$ cat config.mk
export PLATFORM = asap7
export DESIGN_NAME = ifetch
export DESIGN_NICKNAME = d
export VERILOG_FILES = /design/src/rtl/ifetch_pkg.sv /design/src/rtl/ifetch_fifo.sv /design/src/rtl/ifetch.sv
export SDC_FILE = /design/constraint.sdc
export NUM_CORES = 1
export LEC_CHECK = 0
export CORE_MARGIN = 1
export CORE_UTILIZATION = 34
export CORNER = TC
export DETAILED_ROUTE_END_ITERATION = 10
export DONT_BUFFER_PORTS = 1
export SYNTH_ARGS = -nofsm -noshare
export SYNTH_HDL_FRONTEND = slang
export SYNTH_SLANG_ARGS = --single-unit
$ cat constraint.sdc
# times in ps, capacitances in fF
create_clock -name clk -period 525 [get_ports clk]
set_input_delay 78.75 -clock clk [delete_from_list [all_inputs] [get_ports clk]]
set_output_delay 78.75 -clock clk [all_outputs]
set_load 2 [all_outputs]
$ cat src/rtl/ifetch_pkg.sv
// rtl/ifetch_pkg.sv - shared core constants and fetch FSM encoding for the ifetch stage
package ifetch_pkg;

  localparam int XLEN = 32;

  typedef enum logic [1:0] {
    ST_IDLE  = 2'd0,
    ST_WAIT  = 2'd1,
    ST_DRAIN = 2'd2
  } fetch_state_e;

  function automatic logic [XLEN-1:0] word_align(input logic [XLEN-1:0] addr);
    return {addr[XLEN-1:2], 2'b00};
  endfunction

endpackage

$ cat src/rtl/ifetch_fifo.sv
// rtl/ifetch_fifo.sv - synchronous instruction buffer, power-of-two DEPTH, flush clears all entries
module ifetch_fifo #(
  parameter int WIDTH = 64,
  parameter int DEPTH = 2
) (
  input  logic             clk,
  input  logic             rst,
  input  logic             clear,
  input  logic             push,
  input  logic [WIDTH-1:0] wdata,
  input  logic             pop,
  output logic [WIDTH-1:0] rdata,
  output logic             empty,
  output logic             full
);

  localparam int PTR_W = (DEPTH > 1) ? $clog2(DEPTH) : 1;
  localparam int CNT_W = PTR_W + 1;

  logic [WIDTH-1:0] mem [DEPTH];
  logic [PTR_W-1:0] wr_ptr;
  logic [PTR_W-1:0] rd_ptr;
  logic [CNT_W-1:0] count;
  logic             do_push;
  logic             do_pop;

  assign empty   = (count == '0);
  assign full    = (count == CNT_W'(DEPTH));
  assign do_pop  = pop && !empty;
  assign do_push = push && (!full || do_pop);

  // Pointers wrap naturally because DEPTH is a power of two.
  always_ff @(posedge clk) begin
    if (rst || clear) begin
      wr_ptr <= '0;
      rd_ptr <= '0;
      count  <= '0;
    end else begin
      if (do_push) wr_ptr <= wr_ptr + 1'b1;
      if (do_pop)  rd_ptr <= rd_ptr + 1'b1;
      case ({do_push, do_pop})
        2'b10:   count <= count + 1'b1;
        2'b01:   count <= count - 1'b1;
        default: count <= count;
      endcase
    end
  end

  always_ff @(posedge clk) begin
    if (do_push) mem[wr_ptr] <= wdata;
  end

  // Empty buffer presents zeros so the stage outputs read 0 after reset.
  assign rdata = empty ? '0 : mem[rd_ptr];

endmodule

$ cat src/rtl/ifetch.sv
// rtl/ifetch.sv - instruction fetch stage; IFETCH_PREFETCH_ABORT_EN adds i_imem_err/o_abort tracking
module ifetch
  import ifetch_pkg::*;
#(
  parameter int DEPTH = 2
) (
  input  logic            clk,
  input  logic            rst,
  input  logic            en,
  input  logic [XLEN-1:0] i_pc,
  input  logic            i_flush,
  output logic            o_pc_adv,
  output logic            o_imem_req,
  output logic [XLEN-1:0] o_imem_addr,
  input  logic            i_imem_ack,
  input  logic [XLEN-1:0] i_imem_rdata,
`ifdef IFETCH_PREFETCH_ABORT_EN
  input  logic            i_imem_err,
  output logic            o_abort,
`endif
  output logic            o_valid,
  output logic [XLEN-1:0] o_instr,
  output logic [XLEN-1:0] o_instr_pc,
  input  logic            i_ready
);

`ifdef IFETCH_PREFETCH_ABORT_EN
  localparam int ENTRY_W = 2*XLEN + 1;
`else
  localparam int ENTRY_W = 2*XLEN;
`endif

  fetch_state_e     state, state_nxt;
  logic [XLEN-1:0]  addr_q, addr_nxt;
  logic             issue;
  logic             push;
  logic             pop;
  logic             fifo_empty;
  logic             fifo_full;
  logic [ENTRY_W-1:0] entry_w;
  logic [ENTRY_W-1:0] entry_r;

  always_ff @(posedge clk) begin
    if (rst) begin
      state  <= ST_IDLE;
      addr_q <= '0;
    end else begin
      state  <= state_nxt;
      addr_q <= addr_nxt;
    end
  end

  always_comb begin
    state_nxt   = state;
    addr_nxt    = addr_q;
    issue       = 1'b0;
    push        = 1'b0;
    o_imem_req  = 1'b0;
    o_imem_addr = addr_q;
    case (state)
      ST_IDLE: begin
        o_imem_addr = word_align(i_pc);
        if (en && !rst && !i_flush && !fifo_full) begin
          issue      = 1'b1;
          o_imem_req = 1'b1;
          addr_nxt   = word_align(i_pc);
          state_nxt  = ST_WAIT;
        end
      end
      ST_WAIT: begin
        o_imem_req = 1'b1;
        if (en) begin
          if (i_flush) begin
            state_nxt = i_imem_ack ? ST_IDLE : ST_DRAIN;
          end else if (i_imem_ack) begin
            push      = 1'b1;
            state_nxt = ST_IDLE;
          end
        end
      end
      ST_DRAIN: begin
        // The redirected-away response still has to be absorbed before reissuing.
        o_imem_req = 1'b1;
        if (en && i_imem_ack) state_nxt = ST_IDLE;
      end
      default: state_nxt = ST_IDLE;
    endcase
  end

  assign o_pc_adv = issue;
  assign o_valid  = !fifo_empty && !i_flush;
  assign pop      = o_valid && i_ready && en;

`ifdef IFETCH_PREFETCH_ABORT_EN
  assign entry_w = {i_imem_err, addr_q, i_imem_rdata};
  assign o_abort = entry_r[2*XLEN];
`else
  assign entry_w = {addr_q, i_imem_rdata};
`endif

  assign o_instr_pc = entry_r[2*XLEN-1:XLEN];
  assign o_instr    = entry_r[XLEN-1:0];

  ifetch_fifo #(
    .WIDTH (ENTRY_W),
    .DEPTH (DEPTH)
  ) u_fifo (
    .clk   (clk),
    .rst   (rst),
    .clear (en && i_flush),
    .push  (push),
    .wdata (entry_w),
    .pop   (pop),
    .rdata (entry_r),
    .empty (fifo_empty),
    .full  (fifo_full)
  );

endmodule

Yosys cells after proc, flatten, opt, wreduce, memory -nomap -nowiden
Memories as Yosys holds them, arrays and structs flattened. A register that Yosys moved wholly into a read port is not among the register bits.
Cells that the tools add are included.
{"block": "totals", "ff_bits": 36, "mem_bits_rw": 124, "input_bits": 70, "output_inout_bits": 99, "memories": 1}
{"block": "classes", "addsub": 4, "eq_ne": 9, "mux": 21, "n_reduce_logical": 22}
{"memory": "u_fifo.mem", "words": 2, "word_bits": 62, "rd": 1, "rd_ports_with_merged_regs": 1, "write_ports": 1, "line_no": "ifetch_fifo.sv:20", "source": "logic [WIDTH-1:0] mem [DEPTH];"}
{"cell": "2-to-1 mux 64 bit", "count": 1}
{"cell": "2-to-1 mux 32 bit", "count": 1}
{"cell": "2-to-1 mux 2 bit", "count": 6}
{"cell": "logical AND 1 bit", "count": 10}
{"cell": "2-to-1 mux 1 bit", "count": 10}
{"cell": "equality test 2 bit (second input constant)", "count": 3}
{"cell": "inequality test 2 bit (second input constant)", "count": 3}
{"cell": "one-hot mux 2 bit (3 select lines)", "count": 1}
{"cell": "equality test 2 x 1 -> 1 bit (second input constant)", "count": 2}
{"cell": "logical NOT 1 bit", "count": 4}
{"cell": "logical NOT 2 bit", "count": 2}
{"cell": "one-hot mux 2 bit (2 select lines)", "count": 1}
{"cell": "AND reduction 4 bit", "count": 1}
{"cell": "inequality test 3 bit (second input constant)", "count": 1}
{"cell": "adder 1 bit (second input constant)", "count": 2}
{"cell": "adder 2 x 1 -> 2 bit (second input constant)", "count": 1}
{"cell": "logical OR 1 bit", "count": 2}
{"cell": "one-hot mux 1 bit (2 select lines)", "count": 1}
{"cell": "AND reduction 2 bit", "count": 1}
{"cell": "nonzero test 2 bit", "count": 1}
{"cell": "OR reduction 2 bit", "count": 1}
{"cell": "subtractor 2 x 1 -> 2 bit (second input constant)", "count": 1}

Longest topological paths before layout
Gate-level depths: netlist of the first run.
{"block": "logic_depth", "word_depth": 10, "depth_mapped": 8, "ltp_nobuf": 5}

Cells and area by module
Synthesis of the first run repeated with hierarchy kept, for this count alone.
{"block": "hier_totals", "hier_cells": 899, "hier_area_um2": 114.453}
{"mod": "ifetch_fifo", "instances": 1, "cells_each": 666, "area_each_um2": 86.707, "seq_area_each_um2": 38.783}
{"mod": "ifetch", "instances": 1, "cells_each": 233, "area_each_um2": 27.746, "seq_area_each_um2": 9.331}

Least setup slack after synthesis of the first run
Ideal clock, no wire load.
{"block": "synth_path", "path_type": "input to output", "from": "input port i_flush", "to": "output port o_pc_adv", "arrival_time_ps": 240.3, "path_slack_ps": 206.0, "path_stages": 6, "n_path_buf": 2, "cell_sequence": "INVx1 > NAND2x1 > OR4x1 > BUFx2 > BUFx2 > INVx1"}
{"block": "synth_via", "elab_chain_cells": 5}
{"element": "start, declared", "line_no": "ifetch.sv:11", "source": "input logic i_flush,"}
{"element": "logical NOT 1 bit", "line_no": "ifetch.sv:63", "source": "if (en && !rst && !i_flush && !fifo_full) begin"}
{"element": "logical AND 1 bit (2 in a row)", "line_no": "ifetch.sv:63"}
{"element": "2-to-1 mux 1 bit", "line_no": "ifetch.sv:63"}
{"element": "2-to-1 mux 1 bit", "line_no": "ifetch.sv:60", "source": "case (state)"}
{"element": "end, declared", "line_no": "ifetch.sv:12", "source": "output logic o_pc_adv,"}
No other way between the ends.

Worst setup path in the final report of the first run
{"block": "layout_path", "from": "register state[0]", "to": "output port o_imem_addr[8]"}
{"block": "layout_via", "elab_chain_cells": 2}
{"element": "start, declared", "line_no": "ifetch.sv:33", "source": "fetch_state_e state, state_nxt;"}
{"element": "start signal, assigned", "line_no": "ifetch.sv:48", "source": "state <= state_nxt;"}
{"element": "logical NOT 2 bit", "line_no": "ifetch.sv:60"}
{"element": "2-to-1 mux 32 bit", "line_no": "ifetch.sv:60"}
{"element": "end, declared", "line_no": "ifetch.sv:14", "source": "output logic [XLEN-1:0] o_imem_addr,"}
No other way between the ends.

==> results.yml, run 1 <==
outcome:
  outcome: "finished clean"
worst_setup_path:
  cp_data_arrival_time_ps: 360
  endpoint: "o_imem_addr[8]"
  cp_launch_type: "register"
  timing.critical_path.required_ps: 446
  ws_path_type: "register to output port"
  worst-r2r-setup-slack_ps: 154
  worstSetupStartpoint: "state[0]"
  timing.critical_path.fanout_max: 60
  end_kind: "output port"
  reg2reg_depth: 6
  timing.rr.end: "u_fifo.mem[0][7]"
  worstReg2RegStart: "state[1]"
power_and_ir_drop:
  pwr-share-seq_pct: 46.9
  comb_power_share_pct: 16.1
  cellInternalPower_mw: 0.786
  p_clk_share_pct: 37.0
  finalPower_mw: 1.06
  worst_ir_drop_vdd_v: 0.00277
  power.share.switching_pct: 25.7
  power_density_nw_per_um2: 8800
  switching_power_mw: 0.272
  total_leakage_power_nw: 115
logic_synthesis:
  netlist.area_leader.share_pct: 43.0
  ys_seq_area_share_pct: 43.0
  post-synth-top-area-cell: "DFFHQNx1_ASAP7_75t_R"
  post_synth_num_cell_types: 24
  synthesis.area_per_instance_um2: 0.130
  post_synth_and_or_nand_nor_area_fraction_pct: 19.9
  synth_xor_area_share_pct: 0.294
  synth_warnings: 1
  synth_compound_gate_area_share_pct: 28.3
  main_combinational_cell_family_by_area_after_synthesis: "compound AO/OA/AOI/OAI gates"
  synth_top_cells_by_area: "DFFHQNx1_ASAP7_75t_R (43%), NAND2x1_ASAP7_75t_R (10%), OA21x2_ASAP7_75t_R (9.1%)"
  area_of_the_mapped_netlist_um2: 109
  post_synth_inst_count: 838
  number_of_synthesized_register_bits: 161
  post_synthesis_adder_cell_area_fraction_pct: 0
placement:
  port_buffers: 0
  placer_congestion: 0.551
  place.detailed.hpwl_mm: 1.41
  postPlaceCellArea_um2: 108
finish:
  mostFrequentLayoutCell: "DFFHQNx1_ASAP7_75t_R"
  areaGrowthSynthToFinish_pct: 10.1
  share_of_post_route_cells_with_drive_strength_above_1_pct: 42.3
  diodes: 0
  mostFrequentLayoutCells: "DFFHQNx1_ASAP7_75t_R (160), NAND2x1_ASAP7_75t_R (129), AND2x2_ASAP7_75t_R (99)"
  layout.cell_area.non_filler_um2: 120
  design.final.nets: 936
clock_network:
  cts_tree: "built"
  cts.repair_timing.setup_buffer_count: 0
  clockBufferDepth: 2
  cts_max_level: 4
  cts_buffers: 17
  cts_root_buffer: "BUFx4_ASAP7_75t_R"
  clk_pin_slew_ps: 18
  tritoncts_num_sinks: 161
  clk-insertion-delay-late_ps: 86
detailed_routing:
  drt_pass1_iterations: 4
  drc: 0
  detail_route.vias_per_cell: 6.88
  total_length_of_routed_m3_wires_um: 937
  m4RoutedLength_um: 268
  route.layer.m2.wl_um: 930
  vias: 6954
  wl_per_cell_um: 2.18
  drt_wl_total_mm: 2.21
  final_antenna_net_count: 0
  first_iter_violations: 113
sta:
  fin_crit_ps: 438
  hold_viol_final: 0
  grt_setup_unrepaired: "false"
  final_slew_viol_count: 0
  final_min_period_over_clock_period_pct: 83.5
  worst_clock_skew_ps: 6.76
  fin_tns_setup_ps: 0
  max_slew.worst_pin.slew_ps: 244
  slew_headroom_pct: 23.7
  clock.fmax_mhz: 2280
  setup_viol: 0
die:
  die_width_um: 19.9
  dieHeight_um: 19.9
  placeableCoreArea_um2: 319
  dieArea_um2: 397
  io_pins: 169
  initial_core_util_pct: 34.3
  standard_cell_row_count: 66
global_routing:
  grt.total_usage_pct: 6.79
  global_route_wire_length_before_repair_mm: 3.34
  grt_start_max_net_pins: 65
  gr-total-overflow: 0
  vias_in_the_first_global_route: 6427
flow_run:
  max-cap-violations: 0
hold_path:
  min_path_type: "primary input to register"
state kept, by name, summed over array words and instances, names as in the netlist, named ones only:
signal,cells
state,2
u_fifo.count,2
u_fifo.wr_ptr,1
u_fifo.mem,124
addr_q,30
u_fifo.rd_ptr,1
synthesized netlist by cell type:
master,instances
AND4x1_ASAP7_75t_R,1
INVx1_ASAP7_75t_R,72
OR4x1_ASAP7_75t_R,4
OR2x2_ASAP7_75t_R,1
OR3x1_ASAP7_75t_R,4
AO21x1_ASAP7_75t_R,33
INVx2_ASAP7_75t_R,1
OAI21x1_ASAP7_75t_R,31
BUFx3_ASAP7_75t_R,11
AND5x1_ASAP7_75t_R,1
TIELOx1_ASAP7_75t_R,1
OA21x2_ASAP7_75t_R,97
DFFHQNx1_ASAP7_75t_R,161
BUFx6f_ASAP7_75t_R,4
BUFx12f_ASAP7_75t_R,3
AOI21x1_ASAP7_75t_R,60
XNOR2x2_ASAP7_75t_R,2
NOR2x1_ASAP7_75t_R,2
AND3x1_ASAP7_75t_R,5
AND2x2_ASAP7_75t_R,99
BUFx2_ASAP7_75t_R,51
OA211x2_ASAP7_75t_R,64
NAND2x1_ASAP7_75t_R,129
NOR3x1_ASAP7_75t_R,1
how the worst min path moves through the flow:
stage | start | depth (start not counted) | endpoint | slack, ps
finish | rst | 2 | addr_q[26] | 11
global route | rst | 2 | state[1] | 0.03
CTS | rst | 2 | state[1] | 3
detailed placement | u_fifo.mem[1][53] | 2 | u_fifo.mem[1][53] | 66
global placement | u_fifo.mem[1][53] | 2 | u_fifo.mem[1][53] | 65
floorplan | u_fifo.mem[1][61] | 2 | u_fifo.mem[1][61] | 65
power groups by stage:
stage               logic, mW  registers (mW)  clock network, mW
finish                  0.170           0.497              0.392
global route            0.179           0.500              0.407
CTS                     0.171           0.497              0.398
detailed placement      0.160           0.510                  0
global placement        0.159           0.510                  0
floorplan               0.156           0.506                  0
critical path, stage by stage (launching register included):
cell and delay, ps:
DFFHQNx1_ASAP7_75t_R 68, NAND2x1_ASAP7_75t_R 29, BUFx3_ASAP7_75t_R 67, OA21x2_ASAP7_75t_R 56
routing by layer:
| layer | GRT usage, % | part of all wire (%) | vias up |
|---|---|---|---|
| M4 | 4.19 | 12 | 91 |
| M1 | - | - | 2806 |
| M3 | 12.3 | 42 | 313 |
| M7 | 0 | 0 | - |
| M5 | 1.79 | 3.1 | 2 |
| M2 | 15.2 | 42 | 3742 |
| M6 | 0 | 0 | 0 |
final cells by class:
class | instances | area [µm²]
sequential | 161 | 47.0
clock buffer | 22 | 5.32
timing repair buffer | 75 | 5.82
clock inverter | 10 | 1.95
inverter | 73 | 3.21
tie | 4 | 0.175
fill | 1526 | 198
multi-input combinational | 534 | 53.0
tap | 132 | 3.85
metrics by stage:
step           instances  setup slack (ps)  util [%]  hold WS [ps]
2_1_floorplan        841               206         -          64.7
3_3_place_gp         916               161      34.0          65.5
3_5_place_dp         916               164      34.0          65.8
4_1_cts             1011               102      37.8          3.13
5_1_grt             1011              78.5      37.8        0.0315
6_report            1011              86.5      37.8          10.9
kinds of logic after synthesis:
kind of cell	count (synthesis)
other cells	1
compound gates	285
simple gates	247
flops	161
xor+xnor	2
buf+inv	142
repair_timing:
item / 4_1_cts / 5_1_grt
hold endpoints to repair: 95 / 0
hold buffers: 63 / 0
gates resized for setup: 0 / 0
Power figures use the tool's default switching activity.
==> run 2, diff against run 1 <==
==> constraint.sdc (replaced) <==
# times in ps, capacitances in fF
create_clock -name clk -period 360 [get_ports clk]
set_input_delay 54 -clock clk [delete_from_list [all_inputs] [get_ports clk]]
set_output_delay 54 -clock clk [all_outputs]
set_load 2 [all_outputs]
==> run 2 against run 1 <==
Clock skew shrank 0.56 ps. Total power grew 39%. Routed wire length grew 3.8%. Final cell count grew 12%. Global-route usage grew 0.17 points. Combinational power grew 59%. First-iteration DRC count grew 36%. Register-to-register slack lost 110 ps. Sequential share of layout area shrank 2.6 points. Non-clock buffer count grew 117. Critical path type unchanged. Largest power group unchanged.
==> results.yml, run 2 (synthesis gave the netlist of run 1 again) <==
die:
  dieHeight_um: 19.9
  initial_core_util_pct: 34.3
  standard_cell_row_count: 66
  die_width_um: 19.9
  placeableCoreArea_um2: 319
  io_pins: 169
  dieArea_um2: 397
worst_setup_path:
  cp_data_arrival_time_ps: 302
  worst-r2r-setup-slack_ps: 44
  end_kind: "output port"
  cp_launch_type: "register"
  critical-path-slowest-cell: "DFFHQNx3_ASAP7_75t_R"
  cpPeakStageDelay_ps: 79
  timing.critical_path.required_ps: 306
  timing.critical_path.fanout_max: 64
  ws_path_type: "register to output port"
  reg2reg_depth: 6
  critical_path.cell_chain: "BUFx24 > OA211x2"
clock_network:
  tritoncts_num_sinks: 161
  clockBufferDepth: 2
  clk-insertion-delay-late_ps: 86
  cts_max_level: 4
  cts_tree: "built"
  clk_pin_slew_ps: 17
  cts_buffers: 17
  cts_root_buffer: "BUFx4_ASAP7_75t_R"
finish:
  mostFrequentLayoutCell: "BUFx2_ASAP7_75t_R"
  instances_no_fill: 1128
  largest_reg_flops: 124
  areaGrowthSynthToFinish_pct: 18.0
  diodes: 0
  finalCoreUtilization_pct: 40.5
  design.final.nets: 1053
  layout.cell_area.non_filler_um2: 129
  largest_register: "u_fifo.mem"
  reg_top3: "u_fifo.mem: 124 flops, addr_q: 30 flops"
  layout.filler_cells: 1556
  share_of_post_route_cells_with_drive_strength_above_1_pct: 49.4
  mostFrequentLayoutCells: "BUFx2_ASAP7_75t_R (168), DFFHQNx1_ASAP7_75t_R (159), NAND2x1_ASAP7_75t_R (128)"
detailed_routing:
  vias: 7393
  drc: 0
  wl_per_cell_um: 2.03
  drt_wl_total_mm: 2.29
  drt_pass1_iterations: 4
  final_antenna_net_count: 0
  first_iter_violations: 154
  detail_route.vias_per_cell: 6.55
power_and_ir_drop:
  total_leakage_power_nw: 128
  finalPower_mw: 1.48
  worst_ir_drop_vdd_v: 0.00388
  power_density_nw_per_um2: 11500
placement:
  preCtsSetupSlack_ps: 41.1
  postPlaceCellArea_um2: 110
  placer_congestion: 0.548
  port_buffers: 0
  numPlacedInstances: 925
  place.detailed.hpwl_mm: 1.44
sta:
  final_slew_viol_count: 0
  slew_headroom_pct: 59.1
  final_min_period_over_clock_period_pct: 98.8
  timing.hold.ws_ps: 4.51
  hold_viol_final: 0
  fin_tns_setup_ps: 0
  max_slew.worst_pin.slew_ps: 131
  worst_clock_skew_ps: 6.20
  timing.final.ws_setup_ps: 4.30
  clock.fmax_mhz: 2810
  fin_crit_ps: 356
  setup_viol: 0
global_routing:
  grt_use_m3_pct: 13.2
  gr-total-overflow: 0
  grt_start_max_net_pins: 65
  grt.total_usage_pct: 6.96
  gr-usage-m2_pct: 15.4
  grt_most_used_layer: "M2"
  vias_in_the_first_global_route: 6901
  gr-usage-m4_pct: 3.71
  global_route_wire_length_before_repair_mm: 3.47
flow_run:
  max-cap-violations: 0
hold_path:
  min_path_type: "primary input to register"
  hold-path-cell-count: 3
outcome:
  outcome: "finished clean"
run 2: cell types whose count changed in the layout (fill, tap and decap cells not counted), sizes merged:
cell     before  now
BUF          97  212
CKINVDC       4    5
INV          79   80
run 2: path summary, 6_finish.rpt:
check,to,start
worst min register to register,u_fifo.mem[1][45],addr_q[15]
worst min-delay path,u_fifo.wr_ptr,en
worst max-delay path,o_instr[6],register
worst max register to register,u_fifo.mem[0][9],state[0]
run 2: final cells by class:
type / instances / area (µm²) / share of cell area [%]
clock inverter: 12 / 2.39 / 1.86
tap: 132 / 3.85 / 2.99
multi-input combinational: 534 / 53.0 / 41.2
tie: 4 / 0.175 / 0.136
inverter: 73 / 3.21 / 2.49
timing repair buffer: 192 / 15.3 / 11.9
clock buffer: 20 / 3.89 / 3.02
sequential: 161 / 47.0 / 36.5
run 2: what timing repair did:
item / in CTS / in global routing
endpoints found under the hold margin: 97 / 16
hold buffers: 163 / 5
setup buffers: 2 / 1
pin swaps: 1 / 2
endpoints found under the setup margin: 18 / 42
gates resized for setup: 1 / 3
run 2: layer usage:
layer  part of all wire [%]  routed length [µm]  vias to the layer above
M6                        0                   0                        0
M3                       45                1020                      359
M5                      3.0                  68                        0
M1                        -                   -                     3040
M7                        0                   0                        -
M4                       12                 283                       89
M2                       40                 915                     3905
run 2: where the power goes:
group	internal (mW)	total (mW)	switching (mW)
Clock	0.245	0.482	0.237
Combinational	0.166	0.270	0.104
Sequential	0.659	0.724	0.0646
Total	1.07	1.48	0.405
run 2: worst max-delay path, delay by kind of cell, from the launching register on:
kind | cells | cell delay, ps
compound gates | 1 | 63
buf+inv | 1 | 37
flops | 1 | 79
==> run 3, diff against run 2 <==
--- a/config.mk
+++ b/config.mk
@@ -10,6 +10,8 @@
 export CORNER = TC
 export DETAILED_ROUTE_END_ITERATION = 10
 export DONT_BUFFER_PORTS = 1
+export RECOVER_POWER = 25
 export SYNTH_ARGS = -nofsm -noshare
 export SYNTH_HDL_FRONTEND = slang
 export SYNTH_SLANG_ARGS = --single-unit
+export TNS_END_PERCENT = 50
==> run 3 against run 2 <==
Clock power barely moved. Setup slack improved by 3.7 ps. Sequential cell count did not move. Combinational power barely moved. Global-route usage did not move. Largest power group unchanged. Sequential share of layout area rose by 0.14 points. Critical path depth did not move. Final cell count did not move.
==> results.yml, run 3 (synthesis gave the netlist of run 1 again) <==
outcome:
  outcome: "finished clean"
worst_setup_path:
  cp_data_arrival_time_ps: 298
  ws_path_type: "register to output port"
  timing.critical_path.required_ps: 306
  end_kind: "output port"
  cp_launch_type: "register"
  timing.critical_path.fanout_max: 64
clock_network:
  cts_buffers: 17
  clk_pin_slew_ps: 17
  cts_max_level: 4
  clk-insertion-delay-late_ps: 86
  tritoncts_num_sinks: 161
  cts_root_buffer: "BUFx4_ASAP7_75t_R"
  clockBufferDepth: 2
  cts_tree: "built"
finish:
  largest_register: "u_fifo.mem"
  instances_no_fill: 1128
  mostFrequentLayoutCells: "BUFx2_ASAP7_75t_R (177), DFFHQNx1_ASAP7_75t_R (159), NAND2x1_ASAP7_75t_R (128)"
  diodes: 0
  largest_reg_flops: 124
  layout.cell_area.non_filler_um2: 128
  design.final.nets: 1053
  share_of_post_route_cells_with_drive_strength_above_1_pct: 49.4
  areaGrowthSynthToFinish_pct: 17.5
  mostFrequentLayoutCell: "BUFx2_ASAP7_75t_R"
  reg_top3: "u_fifo.mem: 124 flops, addr_q: 30 flops"
global_routing:
  grt.total_usage_pct: 6.96
  global_route_wire_length_before_repair_mm: 3.47
  gr-total-overflow: 0
  grt_start_max_net_pins: 65
  vias_in_the_first_global_route: 6901
detailed_routing:
  vias: 7410
  final_antenna_net_count: 0
  drt_pass1_iterations: 4
  wl_per_cell_um: 2.03
  detail_route.vias_per_cell: 6.57
  first_iter_violations: 150
  drt_wl_total_mm: 2.29
  drc: 0
power_and_ir_drop:
  p_clk_share_pct: 32.7
  switching_power_mw: 0.405
  total_leakage_power_nw: 127
  pwr-share-seq_pct: 49.1
  power.share.switching_pct: 27.4
  comb_power_share_pct: 18.2
  cellInternalPower_mw: 1.07
  power_density_nw_per_um2: 11500
  worst_ir_drop_vdd_v: 0.00388
sta:
  clock.fmax_mhz: 2840
  timing.hold.ws_ps: 4.65
  fin_crit_ps: 352
  final_slew_viol_count: 0
  slew_headroom_pct: 31.5
  max_slew.worst_pin.slew_ps: 219
  setup_viol: 0
  final_min_period_over_clock_period_pct: 97.8
  worst_clock_skew_ps: 6.17
  hold_viol_final: 0
placement:
  postPlaceCellArea_um2: 110
  port_buffers: 0
  placer_congestion: 0.548
  place.detailed.hpwl_mm: 1.44
  numPlacedInstances: 925
die:
  dieArea_um2: 397
  die_width_um: 19.9
  standard_cell_row_count: 66
  placeableCoreArea_um2: 319
  initial_core_util_pct: 34.3
  dieHeight_um: 19.9
  io_pins: 169
flow_run:
  max-cap-violations: 0
hold_path:
  min_path_type: "primary input to register"
## run 3: changes by cell type in the layout (fill, tap and decap cells not counted)
cell,before,now
BUFx2_ASAP7_75t_R,168,177
BUFx24_ASAP7_75t_R,2,1
BUFx3_ASAP7_75t_R,18,10
## run 3: area by class of cell
cell class,count,area (µm²)
tie cells,4,0.175
flip-flops and latches,161,47.0
multi-input cells,534,53.0
fillers,1557,190
clock buffers,20,3.89
repair buffers,192,14.8
well taps,132,3.85
inverters,73,3.21
clock inverters,12,2.39
## run 3: metal layers
metal | vias to the layer above | wire length, µm | global-route usage [%] | share of wire, %
M1 | 3040 | - | - | -
M2 | 3922 | 911 | 15.4 | 40
M3 | 360 | 1030 | 13.2 | 45
M4 | 88 | 284 | 3.71 | 12
M5 | 0 | 67 | 1.85 | 2.9
M6 | 0 | 0 | 0 | 0
M7 | - | 0 | 0 | 0
## run 3: worst max-delay path, cell delays in order (launching register included)
cell                  delay (ps)
DFFHQNx3_ASAP7_75t_R          79
BUFx24_ASAP7_75t_R            38
OA211x2_ASAP7_75t_R           62
## run 3: metrics by stage
step / TNS [ps] / utilization [%] / power [mW] / worst slack [ps]
after global routing: -0.790 / 40.3 / 1.52 / -0.790
after CTS: 0 / 40.3 / 1.48 / 6.84
after global placement: 0 / 34.5 / 0.977 / 39.9
after floorplan: 0 / - / 0.965 / 68.8
after detailed placement: 0 / 34.5 / 0.978 / 41.1
final: 0 / 40.3 / 1.47 / 8.01
## run 3: worst paths after layout
path / from / end / slack (ps) / depth (start not counted)
setup reg to reg: state[0] / u_fifo.mem[0][9] / 19 / 6
setup / recovery: register / o_instr[6] / 8 / 2
hold / removal: en / u_fifo.wr_ptr / 5 / 3
hold reg to reg: addr_q[15] / u_fifo.mem[1][45] / 63 / 1
## run 3: repair_timing
action | CTS | global route
resized for setup | 1 | 3
gates cloned | 0 | 0
endpoints found under the hold margin | 97 | 16
hold buffers | 163 | 5
setup endpoints to repair | 18 | 42
pin swaps | 1 | 2
setup buffers | 2 | 1
## run 3: power groups by stage
stage | clock (mW) | sequential (mW) | combinational [mW]
2_1_floorplan | 0 | 0.738 | 0.227
3_3_place_gp | 0 | 0.744 | 0.233
3_5_place_dp | 0 | 0.744 | 0.234
4_1_cts | 0.492 | 0.725 | 0.266
5_1_grt | 0.504 | 0.729 | 0.284
6_report | 0.482 | 0.724 | 0.269
